===== src/rtl/mips_pkg.sv =====
// Shared constants and types for the instruction loader slice.
package mips_pkg;
  localparam int NB_BYTE = 8;
  localparam int NB_DATA = 4 * NB_BYTE;

  localparam logic [NB_DATA-1:0] HALT_WORD = 32'hFFFF_FFFF;

  typedef enum logic [1:0] {
    IDLE,
    LOAD,
    CHECK,
    DONE
  } loader_state_t;
endpackage


===== src/rtl/instruction_loader_if.sv =====
// UART-byte input side and instruction-memory write / status side of the loader.
// o_chk_err exists only when INSTRUCTION_LOADER_CHECKSUM_EN is defined.
interface instruction_loader_if #(
  parameter int NB_ADDR = 8
);
  import mips_pkg::*;

  logic               i_start;
  logic [NB_BYTE-1:0] i_rx_data;
  logic               i_rx_valid;
  logic               o_wr_en;
  logic [NB_ADDR-1:0] o_wr_addr;
  logic [NB_DATA-1:0] o_wr_data;
  logic               o_loading;
  logic               o_done;
  logic               o_overflow;
  logic [NB_ADDR:0]   o_word_count;
`ifdef INSTRUCTION_LOADER_CHECKSUM_EN
  logic               o_chk_err;

  modport master (
    input  i_start, i_rx_data, i_rx_valid,
    output o_wr_en, o_wr_addr, o_wr_data, o_loading, o_done, o_overflow,
           o_word_count, o_chk_err
  );

  modport slave (
    output i_start, i_rx_data, i_rx_valid,
    input  o_wr_en, o_wr_addr, o_wr_data, o_loading, o_done, o_overflow,
           o_word_count, o_chk_err
  );
`else
  modport master (
    input  i_start, i_rx_data, i_rx_valid,
    output o_wr_en, o_wr_addr, o_wr_data, o_loading, o_done, o_overflow,
           o_word_count
  );

  modport slave (
    output i_start, i_rx_data, i_rx_valid,
    input  o_wr_en, o_wr_addr, o_wr_data, o_loading, o_done, o_overflow,
           o_word_count
  );
`endif
endinterface


===== src/rtl/instruction_loader_word_assembler.sv =====
// Packs big-endian bytes into words; word_valid flags the push that completes a word.
module word_assembler
  import mips_pkg::*;
#(
  parameter int NB_BYTE = mips_pkg::NB_BYTE,
  parameter int NB_DATA = mips_pkg::NB_DATA
) (
  input  logic               clk,
  input  logic               rst,
  input  logic               clear,
  input  logic               push,
  input  logic [NB_BYTE-1:0] data,
  output logic [NB_DATA-1:0] word,
  output logic               word_valid
);
  logic [NB_DATA-NB_BYTE-1:0] shift;
  logic [1:0]                 count;

  // The completed word is presented combinationally so the caller can register it on the 4th byte.
  assign word       = {shift, data};
  assign word_valid = push && (count == 2'd3);

  always_ff @(posedge clk or posedge rst) begin
    if (rst) begin
      shift <= '0;
      count <= '0;
    end else if (clear) begin
      shift <= '0;
      count <= '0;
    end else if (push) begin
      shift <= {shift[NB_DATA-2*NB_BYTE-1:0], data};
      count <= count + 2'd1;
    end
  end
endmodule


===== src/rtl/instruction_loader.sv =====
// Loads a UART byte stream into instruction memory until HALT or memory full.
// Optional feature: INSTRUCTION_LOADER_CHECKSUM_EN adds a trailing XOR checksum byte and o_chk_err.
module instruction_loader
  import mips_pkg::*;
#(
  parameter int NB_DATA = mips_pkg::NB_DATA,
  parameter int NB_BYTE = mips_pkg::NB_BYTE,
  parameter int NB_ADDR = 8
) (
  input  logic                 i_clock,
  input  logic                 i_reset,
  instruction_loader_if.master bus
);
  localparam logic [NB_ADDR-1:0] LAST_ADDR = '1;

  loader_state_t      state;
  logic [NB_ADDR-1:0] addr;
  logic               push;
  logic [NB_DATA-1:0] word;
  logic               word_valid;
`ifdef INSTRUCTION_LOADER_CHECKSUM_EN
  logic [NB_BYTE-1:0] checksum;
`endif

  // Start has priority over a coincident byte, which is simply dropped.
  assign push = bus.i_rx_valid && !bus.i_start && (state == LOAD);

  word_assembler #(
    .NB_BYTE(NB_BYTE),
    .NB_DATA(NB_DATA)
  ) u_word_assembler (
    .clk       (i_clock),
    .rst       (i_reset),
    .clear     (bus.i_start),
    .push      (push),
    .data      (bus.i_rx_data),
    .word      (word),
    .word_valid(word_valid)
  );

  always_ff @(posedge i_clock or posedge i_reset) begin
    if (i_reset) begin
      state            <= IDLE;
      addr             <= '0;
      bus.o_wr_en      <= 1'b0;
      bus.o_wr_addr    <= '0;
      bus.o_wr_data    <= '0;
      bus.o_loading    <= 1'b0;
      bus.o_done       <= 1'b0;
      bus.o_overflow   <= 1'b0;
      bus.o_word_count <= '0;
`ifdef INSTRUCTION_LOADER_CHECKSUM_EN
      checksum         <= '0;
      bus.o_chk_err    <= 1'b0;
`endif
    end else begin
      bus.o_wr_en <= 1'b0;
      if (bus.i_start) begin
        state            <= LOAD;
        addr             <= '0;
        bus.o_loading    <= 1'b1;
        bus.o_done       <= 1'b0;
        bus.o_overflow   <= 1'b0;
        bus.o_word_count <= '0;
`ifdef INSTRUCTION_LOADER_CHECKSUM_EN
        checksum         <= '0;
        bus.o_chk_err    <= 1'b0;
`endif
      end else begin
        case (state)
          LOAD: begin
`ifdef INSTRUCTION_LOADER_CHECKSUM_EN
            if (push) checksum <= checksum ^ bus.i_rx_data;
`endif
            // Status changes on the same edge that registers the final write.
            if (word_valid) begin
              bus.o_wr_en      <= 1'b1;
              bus.o_wr_addr    <= addr;
              bus.o_wr_data    <= word;
              addr             <= addr + 1'b1;
              bus.o_word_count <= bus.o_word_count + 1'b1;
              if (word == HALT_WORD) begin
`ifdef INSTRUCTION_LOADER_CHECKSUM_EN
                state         <= CHECK;
`else
                state         <= DONE;
                bus.o_loading <= 1'b0;
                bus.o_done    <= 1'b1;
`endif
              end else if (addr == LAST_ADDR) begin
                state          <= DONE;
                bus.o_loading  <= 1'b0;
                bus.o_done     <= 1'b1;
                bus.o_overflow <= 1'b1;
              end
            end
          end
`ifdef INSTRUCTION_LOADER_CHECKSUM_EN
          CHECK: begin
            if (bus.i_rx_valid) begin
              bus.o_chk_err <= (bus.i_rx_data != checksum);
              state         <= DONE;
              bus.o_loading <= 1'b0;
              bus.o_done    <= 1'b1;
            end
          end
`endif
          default: begin
          end
        endcase
      end
    end
  end
endmodule


===== src/flat_wrapper.sv =====
// flat-port wrapper written by rule: the top's interface ports become plain ports
module instruction_loader_flat import mips_pkg::*;
#(
  parameter int NB_DATA = mips_pkg::NB_DATA,
  parameter int NB_BYTE = mips_pkg::NB_BYTE,
  parameter int NB_ADDR = 8
)
  (i_clock, i_reset, bus_i_start, bus_i_rx_data, bus_i_rx_valid, bus_o_wr_en, bus_o_wr_addr, bus_o_wr_data, bus_o_loading, bus_o_done, bus_o_overflow, bus_o_word_count);
  instruction_loader_if #(.NB_ADDR(NB_ADDR)) bus_i ();
  input  logic i_clock;
  input  logic i_reset;
  input wire logic [$bits(bus_i.i_start)-1:0] bus_i_start;
  input wire logic [$bits(bus_i.i_rx_data)-1:0] bus_i_rx_data;
  input wire logic [$bits(bus_i.i_rx_valid)-1:0] bus_i_rx_valid;
  output wire logic [$bits(bus_i.o_wr_en)-1:0] bus_o_wr_en;
  output wire logic [$bits(bus_i.o_wr_addr)-1:0] bus_o_wr_addr;
  output wire logic [$bits(bus_i.o_wr_data)-1:0] bus_o_wr_data;
  output wire logic [$bits(bus_i.o_loading)-1:0] bus_o_loading;
  output wire logic [$bits(bus_i.o_done)-1:0] bus_o_done;
  output wire logic [$bits(bus_i.o_overflow)-1:0] bus_o_overflow;
  output wire logic [$bits(bus_i.o_word_count)-1:0] bus_o_word_count;
  assign bus_i.i_start = bus_i_start;
  assign bus_i.i_rx_data = bus_i_rx_data;
  assign bus_i.i_rx_valid = bus_i_rx_valid;
  assign bus_o_wr_en = bus_i.o_wr_en;
  assign bus_o_wr_addr = bus_i.o_wr_addr;
  assign bus_o_wr_data = bus_i.o_wr_data;
  assign bus_o_loading = bus_i.o_loading;
  assign bus_o_done = bus_i.o_done;
  assign bus_o_overflow = bus_i.o_overflow;
  assign bus_o_word_count = bus_i.o_word_count;
  instruction_loader #(.NB_DATA(NB_DATA), .NB_BYTE(NB_BYTE), .NB_ADDR(NB_ADDR)) u_core (.i_clock(i_clock), .i_reset(i_reset), .bus(bus_i));
endmodule

===== config.mk =====
export PLATFORM = ihp-sg13g2
export DESIGN_NAME = instruction_loader_flat
export DESIGN_NICKNAME = d
export VERILOG_FILES = /design/src/rtl/mips_pkg.sv /design/src/rtl/instruction_loader_if.sv /design/src/rtl/instruction_loader_word_assembler.sv /design/src/rtl/instruction_loader.sv /design/src/flat_wrapper.sv
export SDC_FILE = /design/constraint.sdc
export NUM_CORES = 1
export LEC_CHECK = 0
export BUFFER_PORTS_ARGS = -buffer_cell sg13g2_buf_2
export CORE_ASPECT_RATIO = 0.5
export CORE_UTILIZATION = 60
export DETAILED_ROUTE_END_ITERATION = 12
export PLACE_DENSITY = 0.9
export SETUP_SLACK_MARGIN = 0.1
export SLEW_MARGIN = 20
export SYNTH_ARGS = -nofsm -noshare
export SYNTH_HDL_FRONTEND = slang
export SYNTH_SLANG_ARGS = --single-unit

===== constraint.sdc =====
create_clock -name i_clock -period 4.25 [get_ports i_clock]
set_input_delay 0.85 -clock i_clock [delete_from_list [all_inputs] [get_ports i_clock]]
set_output_delay 0.85 -clock i_clock [all_outputs]
set_load 0.01 [all_outputs]

Word level (Yosys, flattened, before mapping)
Index checks and enable logic that the tools add are counted.
{ "totals": {"ff_bits": 89, "latch_bits": 0, "mem_bits_rw": 0, "romBits": 0, "in_bits": 12, "output_inout_bits": 53, "elab_cells": 65, "mem_count": 0} }
{ "op_classes": {"n_addsub": 3, "mul": 0, "div": 0, "n_lt_le_gt_ge": 0, "eq_ne": 5, "shift": 0, "muxes": 32, "n_bitwise": 1, "reduce_logical": 13} }
{ "op_table": {"columns": ["cell", "n"], "rows": [
  ["2-to-1 mux 24 bit", 2],
  ["== test 32 bit (second input constant)", 1],
  ["2-to-1 mux 9 bit", 3],
  ["2-to-1 mux 8 bit", 3],
  ["2-to-1 mux 1 bit", 17],
  ["2-to-1 mux 2 bit", 7],
  ["adder 9 x 1 -> 9 bit (second input constant)", 1],
  ["adder 8 x 1 -> 8 bit (second input constant)", 1],
  ["== test 8 bit (second input constant)", 1],
  ["nonzero test 2 bit", 4],
  ["AND reduction 3 bit", 2],
  ["AND reduction 4 bit", 1],
  ["logical AND 1 bit", 3],
  ["nonzero test 3 bit", 1],
  ["adder 2 x 1 -> 2 bit (second input constant)", 1],
  ["== test 2 x 1 -> 1 bit (second input constant)", 1],
  ["== test 2 bit (second input constant)", 1],
  ["!= test 2 bit (second input constant)", 1],
  ["AND reduction 2 bit", 1],
  ["zero test 1 bit", 1],
  ["NOT 1 bit", 1]
]} }

Depth between registers and ports, before layout
Gate-level depths: netlist (run 1).
{ "logic_depth": {"word_depth": 7, "ltp_mapped": 6, "depth_no_buf": 4} }

Hierarchy
From an unflattened synthesis (run 1), not the netlist that was laid out.
{ "hier_totals": {"cells_unflattened": 326, "area_unflattened_um2": 7255.8} }
{ "by_module_without_submodules": {"columns": ["mod", "n_inst", "cells_per_inst", "area_each_um2", "seq_area_each_um2"], "rows": [
  ["instruction_loader", 1, 203, 4826.3, 3037.3],
  ["word_assembler", 1, 123, 2429.5, 1273.7]
]} }

Least setup slack after synthesis (run 1)
Ideal clock, no wire load.
{ "synth_path": {"path_type": "input to register", "start": "input bus_i_rx_valid", "end": "register, netlist name u_core.bus.o_wr_addr[4]", "setup_time_ns": 0.122, "arrival_ns": 1.457, "setup_slack_ns": 2.671, "path_stages": 5, "cell_sequence": "nand3b_1 > nor3_1 > buf_2 > buf_8 > mux2_1"} }
{ "synth_between": {"elab_chain_len": 4} }
{ "synth_rtl": {"columns": ["element", "line", "text"], "rows": [
  ["start: declaration", "flat_wrapper.sv:14", "input wire logic [$bits(bus_i.i_rx_valid)-1:0] bus_i_rx_valid;"],
  ["logical AND 1 bit (2 in series)", "instruction_loader.sv:26", "assign push = bus.i_rx_valid && !bus.i_start && (state == LOAD);"],
  ["logical AND 1 bit", "instruction_loader_word_assembler.sv:21", "assign word_valid = push && (count == 2'd3);"],
  ["AND reduction 3 bit (no line)", null, null]
]} }
Every way passes these cells.
A chain may end at the register's enable or synchronous reset.

Worst setup path after layout (run 1)
{ "layout_path": {"start": "input bus_i_rx_valid", "end": "register, netlist name u_core.bus.o_wr_data[9]"} }
{ "layout_between": {"elab_chain_len": 4} }
{ "layout_rtl": {"columns": ["element", "line"], "rows": [
  ["logical AND 1 bit (2 in series)", "instruction_loader.sv:26"],
  ["logical AND 1 bit", "instruction_loader_word_assembler.sv:21"],
  ["AND reduction 3 bit (no line)", null]
]} }
Every way passes these cells.

==> load_flow_metrics.sql, run 1 <==
INSERT INTO impl_metrics (metric_group, metric, value, unit) VALUES
('outcome', 'status', 'complete, but fails checks', ''),
('outcome', 'failed_checks', 'fanout limit', ''),
('clock_network', 'cts_root_buf', 'sg13g2_buf_8', ''),
('clock_network', 'cts-hold-fix-buffers', '0', ''),
('finish', 'diodes', '0', ''),
('synthesis', 'syn-cell-area', '6820', 'µm²'),
('power_and_ir_drop', 'clkPwrFrac', '0.397', ''),
('worst_setup_path', 'cp_slowest_cell', 'sg13g2_nor3_1', ''),
('timing', 'final.setup.worst_slack', '1857', 'ps'),
('power_and_ir_drop', 'power.share.combinational', '0.038', ''),
('worst_hold_path', 'hp-class', 'reg -> reg', ''),
('routing', 'drt_first_pass_iters', '5', ''),
('power_and_ir_drop', 'post-layout-total-power', '0.002082', 'W'),
('job', 'drv_cap', '0', ''),
('floorplanning', 'floorplan.die.height', '110.4', 'µm'),
('floorplanning', 'row_count', '19', ''),
('synthesis', 'synth_nets', '332', ''),
('worst_setup_path', 'r2r_startpoint', 'u_core.state[0]', ''),
('placed_design', 'placement.setup.worst_slack', '1667', 'ps'),
('floorplanning', 'fp.dieW', '185.8', 'µm'),
('floorplanning', 'io_pins', '65', ''),
('global_route', 'grt_antenna_before_repair', '0', ''),
('clock_network', 'cts_buffers', '17', ''),
('timing', 'period_minus_slack', '2393', 'ps'),
('finish', 'multi_input_area', '2257', 'µm²'),
('finish', 'ff_latch_area', '4311', 'µm²'),
('routing', 'antenna_left', '0', ''),
('power_and_ir_drop', 'pwr_density_cell', '252.5', 'nW/µm²'),
('placed_design', 'placed_wire_length_estimate', '9.127', 'mm'),
('worst_setup_path', 'critPathMaxStageDelay', '420', 'ps'),
('finish', 'fill_cells', '364', ''),
('synthesis', 'synth_cells', '320', ''),
('worst_setup_path', 'critPathRequiredTime', '4410', 'ps'),
('synthesis', 'yosys_warnings', '1', ''),
('worst_hold_path', 'worst_hold_path.endpoint', 'u_core.bus.o_overflow', ''),
('timing', 'setup_viol', '0', ''),
('power_and_ir_drop', 'leakage', '232.7', 'nW'),
('synthesis', 'synth_area_leaders', 'sg13g2_dfrbpq_1 63%, sg13g2_mux2_1 11%, sg13g2_nand2_1 5.9%', ''),
('clock_network', 'h-tree-depth', '4', ''),
('placed_design', 'place.gp.congestion', '0.4817', ''),
('floorplanning', 'core_area', '10790', 'µm²'),
('finish', 'drive_gt1_frac', '0.1967', ''),
('worst_hold_path', 'holdPathStages', '2', ''),
('synthesis', 'synth.largest_area_cell', 'sg13g2_dfrbpq_1', ''),
('floorplanning', 'tapCellCount', '0', ''),
('worst_setup_path', 'cp.buffers_inverters', '4', ''),
('worst_setup_path', 'critical_path_class', 'in -> reg', ''),
('timing', 'relSlewSlack', '0.8472', ''),
('power_and_ir_drop', 'p_seq_frac', '0.565', ''),
('timing', 'slew_at_the_pin_closest_to_its_max_slew_limit', '383.2', 'ps'),
('placed_design', 'numPortBuffers', '64', ''),
('global_route', 'wire_length_of_the_first_global_routing_pass', '21.79', 'mm'),
('worst_setup_path', 'path_common_cell', 'sg13g2_buf_1', ''),
('global_route', 'grt_usage', '0.09510', ''),
('routing', 'drt_first_iter_violations', '315', ''),
('synthesis', 'synth.avg_cell_area', '21.31', 'µm²'),
('timing', 'rsz0062_at_grt', 'false', ''),
('timing', 'final_max_slew_viol_count', '0', ''),
('routing', 'drc_errors', '0', ''),
('worst_setup_path', 'reg2reg_setup_slack', '2230', 'ps'),
('finish', 'area.growth.synth_to_final', '20.88', '%'),
('clock_network', 'cts_resized', '0', ''),
('timing', 'drv_fanout', '1', ''),
('clock_network', 'clk_path_buf_depth', '2', ''),
('clock_network', 'post_cts_setup_buffer_count', '0', ''),
('global_route', 'residual_overflow_from_global_routing', '0', ''),
('global_route', 'grt_max_degree', '17', ''),
('power_and_ir_drop', 'switching_share', '0.1533', ''),
('timing', 'post-route-period-util', '0.5630', ''),
('power_and_ir_drop', 'p_int', '0.001762', 'W'),
('worst_setup_path', 'worst_setup_path_end_kind', 'register', '');
## registers in the layout, summed over array words and instances, names as in the netlist
signal and cells:
u_core.state 2, u_core.bus.o_wr_en 1, u_core.bus.o_wr_addr 8, u_core.addr 8, u_core.u_word_assembler.count 2, u_core.bus.o_word_count 9
u_core.u_word_assembler.shift 24, u_core.bus.o_wr_data 32, u_core.bus.o_overflow 1, u_core.bus.o_loading 1
## layout make-up
cell class | instances | share of cell area
clock buffer | 17 | 0.09089
clock inverter | 8 | 0.005282
inverter | 9 | 0.005942
multi-input combinational | 206 | 0.2738
sequential | 88 | 0.5229
timing repair buffer | 99 | 0.1012
## synth_stat cells, drive strengths merged
library cell and number:
dfrbpq 88, nand2 55, mux2 40, a21oi 25, nor2 22, xnor2 18, buf 17, nand4 12
nor4 10, inv 9, nor3 7, nand3 5, o21ai 4, nand2b 3, a21o 1, and2 1
nand3b 1, nor2b 1, or2 1
## stage by stage
stage	utilization	hold slack [ps]	instance area (µm²)	instances
global placement	0.6906	297.3	7452	402
global route	0.7641	318.0	8245	427
detailed placement	0.6906	300.2	7452	402
CTS	0.7641	301.4	8245	427
finish	0.7641	302.8	8245	427
floorplan	-	287.9	6820	320
## cells by family after synthesis
kind of cell,synth area share
and+or+nand+nor,0.1458
DFF,0.6321
xor gates and xnor gates,0.03831
AOI/OAI and AO/OA,0.04044
muxes,0.1064
buffers and inverters,0.03698
## cell usage in the layout, fill, tap and decap left out
cell and count:
sg13g2_a21o_1 1, sg13g2_a21oi_1 25, sg13g2_and2_1 1, sg13g2_buf_1 35
sg13g2_buf_16 16, sg13g2_buf_2 64, sg13g2_buf_8 1, sg13g2_dfrbpq_1 88
sg13g2_inv_1 17, sg13g2_mux2_1 40, sg13g2_nand2_1 55, sg13g2_nand2b_1 2
sg13g2_nand2b_2 1, sg13g2_nand3_1 5, sg13g2_nand3b_1 1, sg13g2_nand4_1 12
sg13g2_nor2_1 21, sg13g2_nor2_2 1, sg13g2_nor2b_1 1, sg13g2_nor3_1 7
sg13g2_nor4_1 9, sg13g2_nor4_2 1, sg13g2_o21ai_1 4, sg13g2_or2_1 1
sg13g2_xnor2_1 18
## worst register-to-register path: cells and delay by family, from the launching register on
family / cells / stage delay, ps
buffers and inverters: 3 / 690
DFF: 1 / 230
muxes: 1 / 230
and+or+nand+nor: 2 / 750
## power groups by stage
stage | clock [W] | sequential (W) | combinational (W)
6_report | 0.000826 | 0.00118 | 0.0000791
3_3_place_gp | 0 | 0.00118 | 0.0000738
5_1_grt | 0.000864 | 0.00118 | 0.0000860
3_5_place_dp | 0 | 0.00118 | 0.0000771
2_1_floorplan | 0 | 0.00119 | 0.0000377
4_1_cts | 0.000832 | 0.00118 | 0.0000792
## metal layers
| metal | wire [µm] | up-vias | track usage |
|---|---|---|---|
| Metal3 | 5338 | 155 | 0.1323 |
| Metal2 | 7556 | 1427 | 0.2603 |
| Metal1 | - | 1371 | - |
| Metal4 | 715 | 11 | 0.001974 |
| Metal5 | 50 | - | 0 |
## worst max-delay path by stage
stage / to / slack (ps)
finish: u_core.bus.o_wr_data[9] / 1860
global route: u_core.bus.o_wr_data[9] / 1750
CTS: u_core.bus.o_wr_data[9] / 1900
detailed placement: u_core.bus.o_wr_data[16] / 1670
global placement: u_core.bus.o_wr_data[19] / 1840
floorplan: u_core.addr[0] / 1670
(Power assumes the default switching activity.)
==> run 2: changes to the inputs <==
ABC_AREA = 1   (was not set)
CORE_UTILIZATION = 50   (was 60)
PLACE_DENSITY = 0.8   (was 0.9)
clock period = 2.1 ns   (was 4.25 ns; I/O delays follow)
==> run 2 against run 1 <==
Compared with the run above:
- the flow still finishes with violations (fanout limit)
- non-clock buffer count decreased by 3
- via count decreased by 2.9%
- register-to-register slack got worse by 1500 ps
- die area increased by 14%
- critical path type unchanged
- critical endpoint is now u_core.addr[6]
==> load_flow_metrics.sql, run 2 <==
INSERT INTO impl_metrics (metric_group, metric, value, unit) VALUES
('synthesis', 'synth.avg_cell_area', '17.60', 'µm²'),
('timing', 'relSlewSlack', '0.9078', ''),
('finish', 'diodes', '0', ''),
('worst_setup_path', 'r2r_startpoint', 'u_core.state[1]', ''),
('worst_setup_path', 'critPathArrivalTime', '1620', 'ps'),
('finish', 'finalInstanceArea', '8272', 'µm²'),
('worst_setup_path', 'critPathMaxStageDelay', '240', 'ps'),
('routing', 'vias_per_cell', '5.802', ''),
('worst_setup_path', 'cp_slowest_cell', 'sg13g2_nor3_1', ''),
('synthesis', 'synth-main-ff-cell', 'sg13g2_dfrbpq_1', ''),
('global_route', 'global_route.peak_usage_layer', 'Metal2', ''),
('worst_hold_path', 'hold_wc_startpoint', 'u_core.bus.o_wr_data[10]', ''),
('synthesis', 'ys_ff_latch', '88', ''),
('floorplanning', 'floorplan.die.height', '117.4', 'µm'),
('routing', 'metal3_length', '5.786', 'mm'),
('floorplanning', 'fp.dieW', '199.8', 'µm'),
('finish', 'leading_cell_type_in_the_layout_fill_and_taps_excluded', 'sg13g2_nand2_1', ''),
('clock_network', 'clk_latency', '300', 'ps'),
('synthesis', 'yosys-top-cells-count', '90 x sg13g2_nand2_1, 88 x sg13g2_dfrbpq_1, 41 x sg13g2_o21ai_1', ''),
('routing', 'metal4_length', '137', 'µm'),
('timing', 'final_max_slew_viol_count', '0', ''),
('synthesis', 'synth_area_leaders', 'sg13g2_dfrbpq_1 63%, sg13g2_nand2_1 9.6%, sg13g2_o21ai_1 5.5%', ''),
('placed_design', 'place.gp.congestion', '0.4802', ''),
('synthesis', 'synth.largest_area_cell', 'sg13g2_dfrbpq_1', ''),
('global_route', 'first_global_vias', '2996', ''),
('finish', 'reg.largest.list', 'u_core.bus.o_wr_data (32), u_core.u_word_assembler.shift (24), u_core.bus.o_word_count (9)', ''),
('clock_network', 'cts-hold-fix-buffers', '0', ''),
('routing', 'drt_first_iter_violations', '184', ''),
('clock_network', 'cts.sink_count', '88', ''),
('routing', 'wl_per_cell', '24.96', 'µm'),
('routing', 'antenna_left', '0', ''),
('global_route', 'use_metal2', '0.1761', ''),
('power_and_ir_drop', 'leakage', '354.1', 'nW'),
('placed_design', 'numPortBuffers', '64', ''),
('finish', 'layout.nets', '502', ''),
('worst_setup_path', 'reg2reg_to', 'u_core.bus.o_wr_data[16]', ''),
('timing', 'timing.clock.skew', '4.244', 'ps'),
('clock_network', 'h-tree-depth', '4', ''),
('synthesis', 'synth_cells', '386', ''),
('synthesis', 'synth.distinct_cells', '25', ''),
('timing', 'report.final.hold_viol_count', '0', ''),
('timing', 'slew_at_the_pin_closest_to_its_max_slew_limit', '231.2', 'ps'),
('global_route', 'grt_antenna_before_repair', '0', ''),
('synthesis', 'yosysTopAreaCellShare', '0.6346', ''),
('synthesis', 'yosys_warnings', '1', ''),
('worst_hold_path', 'holdPathStages', '2', ''),
('worst_setup_path', 'critical-path-top-delay-family', 'simple AND/OR/NAND/NOR gates', ''),
('finish', 'largest_register_ffs', '32', ''),
('worst_hold_path', 'worst_hold_path.endpoint', 'u_core.bus.o_wr_data[10]', ''),
('finish', 'registers.top_by_ff_count', 'u_core.bus.o_wr_data', ''),
('floorplanning', 'tapCellCount', '0', ''),
('placed_design', 'placed_wire_length_estimate', '9.438', 'mm'),
('finish', 'drive_gt1_frac', '0.1774', ''),
('global_route', 'grt_max_degree', '17', ''),
('global_route', 'residual_overflow_from_global_routing', '0', ''),
('outcome', 'status', 'complete, but fails checks', ''),
('synthesis', 'synth_nets', '398', ''),
('timing', 'setup_viol', '0', ''),
('clock_network', 'post_cts_setup_buffer_count', '0', ''),
('global_route', 'grt_util_metal4', '0', ''),
('worst_setup_path', 'startpoint', 'bus_i_start', ''),
('timing', 'period_minus_slack', '1453', 'ps'),
('floorplanning', 'floorplan.die_area', '23470', 'µm²'),
('clock_network', 'cts_resized', '0', ''),
('global_route', 'grt_usage', '0.07384', ''),
('placed_design', 'placement.setup.worst_slack', '395.4', 'ps'),
('worst_setup_path', 'critical_path_class', 'in -> reg', ''),
('clock_network', 'tritoncts_clock_tree', 'built', ''),
('worst_setup_path', 'number_of_cells_on_the_worst_reg_to_reg_path', '9', ''),
('floorplanning', 'floorplan.initialDensity', '0.5213', ''),
('floorplanning', 'row_count', '21', ''),
('power_and_ir_drop', 'pwr_density_cell', '603.1', 'nW/µm²'),
('finish', 'area.growth.synth_to_final', '21.77', '%'),
('worst_setup_path', 'critPathMaxFanout', '7', ''),
('floorplanning', 'core_area', '13030', 'µm²'),
('worst_setup_path', 'critPathRequiredTime', '2270', 'ps'),
('global_route', 'grt.metal3_usage', '0.1243', ''),
('synthesis', 'synth.yosys.seq_area_share', '0.6346', ''),
('finish', 'commonest_cells_after_routing_fill_and_taps_aside', '90 x sg13g2_nand2_1, 88 x sg13g2_dfrbpq_1, 65 x sg13g2_buf_2, 47 x sg13g2_inv_1, 41 x sg13g2_o21ai_1', ''),
('worst_setup_path', 'path_common_cell', 'sg13g2_nand2_1', ''),
('worst_setup_path', 'worst_setup_path_end_kind', 'register', ''),
('synthesis', 'syn-cell-area', '6793', 'µm²'),
('routing', 'vias', '2878', ''),
('routing', 'drt_first_pass_iters', '4', ''),
('clock_network', 'cts_root_buf', 'sg13g2_buf_8', ''),
('power_and_ir_drop', 'ir_drop', '14.63', 'mV'),
('timing', 'rsz0062_at_grt', 'false', ''),
('routing', 'routed_wl', '12.38', 'mm'),
('worst_setup_path', 'cp.buffers_inverters', '3', ''),
('worst_setup_path', 'critical_path.cell_chain', 'buf_2, buf_1, inv_1, nand2_2, nand2_1, nor3_1, nand2_1, a21oi_1', ''),
('worst_setup_path', 'critPathLaunchType', 'primary input', ''),
('clock_network', 'clkSlewWorstSetupHoldPaths', '30', 'ps'),
('worst_hold_path', 'hp-class', 'reg -> reg', ''),
('routing', 'drc_errors', '0', ''),
('timing', 'fin_tns_setup', '0', 'ps'),
('synthesis', 'synth.most_common_cell', 'sg13g2_nand2_1', ''),
('floorplanning', 'io_pins', '65', ''),
('global_route', 'wire_length_of_the_first_global_routing_pass', '19.43', 'mm'),
('outcome', 'failed_checks', 'fanout limit', ''),
('timing', 'post-route-period-util', '0.6919', ''),
('clock_network', 'clk_path_buf_depth', '2', ''),
('timing', 'final.setup.worst_slack', '647.1', 'ps'),
('routing', 'wirelength_metal2', '6.448', 'mm'),
('job', 'drv_cap', '0', ''),
('placed_design', 'placedInstanceArea', '7479', 'µm²'),
('worst_setup_path', 'reg2reg_setup_slack', '720', 'ps'),
('clock_network', 'cts_buffers', '17', ''),
('timing', 'maximum_achievable_frequency', '0.6883', 'GHz'),
('finish', 'utilization_after_layout', '0.6348', ''),
('timing', 'drv_fanout', '1', '');
==> run 2: where the power goes <==
| group | switching (W) | internal (W) | total [W] |
|---|---|---|---|
| Combinational | 0.000302 | 0.000236 | 0.000538 |
| Sequential | 0.000108 | 0.00268 | 0.00279 |
| Clock | 0.000512 | 0.00115 | 0.00166 |
| Total | 0.000922 | 0.00407 | 0.00499 |
==> run 2: worst max path at each step <==
stage	slack, ps	endpoint	cells past startpoint
after floorplan	700	u_core.addr[0]	1
after global placement	480	u_core.addr[6]	8
after detailed placement	400	u_core.addr[6]	8
after CTS	680	u_core.bus.o_overflow	8
after global routing	510	u_core.addr[6]	8
final	650	u_core.addr[6]	8
==> run 2: cell type report <==
cell class,count,area (µm²)
Inverter,42,237.7
Sequential cell,88,4311
Multi-Input combinational cell,245,2116
Timing Repair Buffer,96,814.7
Fill cell,622,4759
Clock inverter,8,43.55
Clock buffer,17,749.3
==> run 2: worst min-delay path, stage by stage (launching register included) <==
cell and delay [ps]:
sg13g2_dfrbpq_1 180, sg13g2_nand2_1 40, sg13g2_o21ai_1 40
==> run 2: layer usage <==
metal,share of wire,up-vias
Metal5,0.00057,-
Metal4,0.011,2
Metal3,0.47,45
Metal2,0.52,1297
Metal1,-,1534
==> run 2: per-stage QoR <==
step / power, W / hold WS, ps / std cells
2_1_floorplan: 0.003049 / 278.3 / 386
3_3_place_gp: 0.003337 / 277.8 / 471
3_5_place_dp: 0.003358 / 283.1 / 471
4_1_cts: 0.005026 / 293.0 / 496
5_1_grt: 0.005176 / 301.2 / 496
6_report: 0.004988 / 291.6 / 496
==> run 2: cell families after synthesis <==
kind of cell           Yosys count  synth area share
AO/OA/AOI/OAI                   66           0.08947
buffers and inverters           53           0.05395
AND/OR/NAND/NOR                168            0.1926
multiplexers                    11           0.02938
flip-flops                      88            0.6346
==> run 3: changes to the inputs <==
ABC_AREA = 0   (was 1)
CORE_UTILIZATION = 56   (was 50)
PLACE_DENSITY = 0.85   (was 0.8)
clock period = 1.52 ns   (was 2.1 ns; I/O delays follow)
==> run 3 against run 2 <==
Compared with the run above:
- the flow still finishes with violations (fanout limit)
- cell count fell by 13%
- count of clock-buffer cells in the layout stayed put
- die area shrank 8.0%
- register-to-register slack lost 510 ps
- via count down 4.8%
- worst hold slack worse by 120 ps
- sequential share of layout area is 0.20 points lower
- global-route usage grew 0.83 points
- combinational power fell by 59%
- routed wire length about the same
- critical path type is now reg -> reg
- highest routed layer is now Metal4
==> load_flow_metrics.sql, run 3 (same netlist as run 1, synthesis figures left out) <==
INSERT INTO impl_metrics (metric_group, metric, value, unit) VALUES
('global_route', 'grt_util_metal4', '0.006259', ''),
('clock_network', 'clk_latency', '290', 'ps'),
('floorplanning', 'row_count', '20', ''),
('global_route', 'grt_usage', '0.08219', ''),
('worst_setup_path', 'cp_slowest_cell', 'sg13g2_dfrbpq_1', ''),
('routing', 'drc_errors', '0', ''),
('routing', 'drt_first_iter_violations', '196', ''),
('routing', 'metal3_length', '4.763', 'mm'),
('timing', 'maximum_achievable_frequency', '0.7647', 'GHz'),
('worst_setup_path', 'critPathLaunchType', 'register', ''),
('clock_network', 'clkSlewWorstSetupHoldPaths', '30', 'ps'),
('clock_network', 'cts_buffers', '17', ''),
('global_route', 'use_metal2', '0.2243', ''),
('clock_network', 'tritoncts_clock_tree', 'built', ''),
('global_route', 'wire_length_of_the_first_global_routing_pass', '19.78', 'mm'),
('routing', 'antenna_left', '0', ''),
('floorplanning', 'tapCellCount', '0', ''),
('timing', 'finalHoldWorstSlack', '175.2', 'ps'),
('routing', 'wirelength_metal2', '6.989', 'mm'),
('job', 'drv_cap', '0', ''),
('placed_design', 'placed_wire_length_estimate', '9.160', 'mm'),
('floorplanning', 'floorplan.die.height', '113.0', 'µm'),
('power_and_ir_drop', 'switching_share', '0.1484', ''),
('placed_design', 'dp.cells', '408', ''),
('worst_setup_path', 'critical_path_class', 'reg -> reg', ''),
('timing', 'fin_tns_setup', '0', 'ps'),
('outcome', 'status', 'complete, but fails checks', ''),
('power_and_ir_drop', 'power.net_switching', '0.0008595', 'W'),
('power_and_ir_drop', 'p_int', '0.004931', 'W'),
('worst_setup_path', 'reg2reg_setup_slack', '210', 'ps'),
('clock_network', 'clk_path_buf_depth', '2', ''),
('timing', 'relSlewSlack', '0.8589', ''),
('floorplanning', 'core_area', '11760', 'µm²'),
('routing', 'drt_first_pass_iters', '4', ''),
('timing', 'final_max_slew_viol_count', '0', ''),
('global_route', 'residual_overflow_from_global_routing', '0', ''),
('global_route', 'grt_antenna_before_repair', '0', ''),
('clock_network', 'cts.sink_count', '88', ''),
('timing', 'report.final.hold_viol_count', '0', ''),
('timing', 'setup_viol', '0', ''),
('worst_setup_path', 'critPathMaxStageDelay', '210', 'ps'),
('worst_setup_path', 'critPathArrivalTime', '1470', 'ps'),
('routing', 'routed_wl', '12.37', 'mm'),
('worst_setup_path', 'cp.buffers_inverters', '4', ''),
('worst_setup_path', 'critical-path-top-delay-family', 'buffers and inverters', ''),
('worst_setup_path', 'critPathMaxFanout', '7', ''),
('timing', 'drv_fanout', '1', ''),
('clock_network', 'cts-hold-fix-buffers', '0', ''),
('floorplanning', 'floorplan.initialDensity', '0.5801', ''),
('floorplanning', 'fp.dieW', '191.1', 'µm'),
('floorplanning', 'io_pins', '65', ''),
('routing', 'vias', '2740', ''),
('clock_network', 'cts_resized', '0', ''),
('worst_setup_path', 'worst_setup_path_end_kind', 'register', ''),
('finish', 'layout.nets', '439', ''),
('clock_network', 'h-tree-depth', '4', ''),
('timing', 'rsz0062_at_grt', 'false', ''),
('global_route', 'global_route.peak_usage_layer', 'Metal2', ''),
('routing', 'wl_per_cell', '28.57', 'µm'),
('finish', 'diodes', '0', ''),
('worst_setup_path', 'critical_path.cell_chain', 'nand3b_1, buf_1, buf_1, buf_1, buf_1, nand2_1, a21oi_1', ''),
('floorplanning', 'floorplan.die_area', '21600', 'µm²'),
('global_route', 'grt_max_degree', '17', ''),
('power_and_ir_drop', 'clkPwrFrac', '0.394', ''),
('power_and_ir_drop', 'p_seq_frac', '0.568', ''),
('timing', 'period_minus_slack', '1308', 'ps'),
('power_and_ir_drop', 'power.share.combinational', '0.038', ''),
('power_and_ir_drop', 'pwr_density_cell', '697.2', 'nW/µm²'),
('timing', 'timing.clock.skew', '7.782', 'ps'),
('placed_design', 'place.gp.congestion', '0.4785', ''),
('global_route', 'first_global_vias', '2890', ''),
('finish', 'drive_gt1_frac', '0.2148', ''),
('worst_setup_path', 'critPathRequiredTime', '1680', 'ps'),
('finish', 'commonest_cells_after_routing_fill_and_taps_aside', '88 x sg13g2_dfrbpq_1, 72 x sg13g2_buf_2, 55 x sg13g2_nand2_1, 40 x sg13g2_mux2_1, 33 x sg13g2_buf_1', ''),
('power_and_ir_drop', 'leakage', '283.5', 'nW'),
('worst_setup_path', 'path_common_cell', 'sg13g2_buf_1', ''),
('finish', 'finalNonFillerCells', '433', ''),
('placed_design', 'numPortBuffers', '64', ''),
('timing', 'slew_at_the_pin_closest_to_its_max_slew_limit', '353.9', 'ps'),
('finish', 'leading_cell_type_in_the_layout_fill_and_taps_excluded', 'sg13g2_dfrbpq_1', ''),
('finish', 'utilization_after_layout', '0.7063', ''),
('finish', 'largest_register_ffs', '32', ''),
('clock_network', 'cts_root_buf', 'sg13g2_buf_8', ''),
('finish', 'registers.top_by_ff_count', 'u_core.bus.o_wr_data', ''),
('power_and_ir_drop', 'ir_drop', '2.956', 'mV'),
('timing', 'post-route-period-util', '0.8603', ''),
('finish', 'area.growth.synth_to_final', '21.76', '%'),
('routing', 'metal4_length', '618', 'µm'),
('global_route', 'grt.metal3_usage', '0.1139', ''),
('worst_hold_path', 'hp-class', 'in -> reg', ''),
('outcome', 'failed_checks', 'fanout limit', ''),
('finish', 'reg.largest.list', 'u_core.bus.o_wr_data (32), u_core.u_word_assembler.shift (24), u_core.bus.o_word_count (9)', ''),
('routing', 'vias_per_cell', '6.328', ''),
('clock_network', 'post_cts_setup_buffer_count', '0', '');
[run 3: through the flow]
stage / power, W / worst slack, ps / area (µm²)
after global routing: 0.005948 / 134.6 / 8305
after CTS: 0.005829 / 232.2 / 8305
final: 0.005790 / 212.4 / 8305
after global placement: 0.003518 / 221.5 / 7512
after detailed placement: 0.003531 / 129.9 / 7512
after floorplan: 0.003420 / 240.6 / 6822
[run 3: worst reg2reg max path, delay by kind of cell (launching register included)]
kind | cells | stage delay (ps)
flip-flops | 1 | 210
buffers and inverters | 4 | 660
AND/OR/NAND/NOR | 2 | 200
AO/OA/AOI/OAI | 1 | 110
[run 3: power groups by stage]
stage          Sequential [W]  Clock [W]  Combinational (W)
6_report              0.00329    0.00228           0.000223
5_1_grt               0.00329    0.00241           0.000245
4_1_cts               0.00329    0.00232           0.000226
3_5_place_dp          0.00331          0           0.000218
3_3_place_gp          0.00331          0           0.000210
2_1_floorplan         0.00332          0           0.000105
[run 3: path summary, 6_finish.rpt]
path                                                          end             startpoint  cells after the start
worst max register to register  u_core.u_word_assembler.shift[16]        u_core.state[1]                      7
worst min-delay path                   u_core.bus.o_word_count[0]            bus_i_start                      2
min in group asynchronous        u_core.u_word_assembler.count[1]                i_reset                      2
max in group asynchronous                u_core.bus.o_wr_data[11]                i_reset                      4
worst min register to register              u_core.bus.o_overflow  u_core.bus.o_overflow                      2
worst max-delay path            u_core.u_word_assembler.shift[16]        u_core.state[1]                      7
[run 3: layer usage]
metal / up-vias / part of all wire
Metal2: 1264 / 0.56
Metal1: 1383 / -
Metal5: - / 0
Metal3: 93 / 0.39
Metal4: 0 / 0.050
[run 3: layout make-up]
| class | count | area, µm² |
|---|---|---|
| clock inverters | 8 | 43.55 |
| multi-input cells | 206 | 2257 |
| clock buffers | 17 | 749.3 |
| repair buffers | 105 | 892.7 |
| inverters | 9 | 50.80 |
| fillers | 465 | 3453 |
| flip-flops and latches | 88 | 4311 |
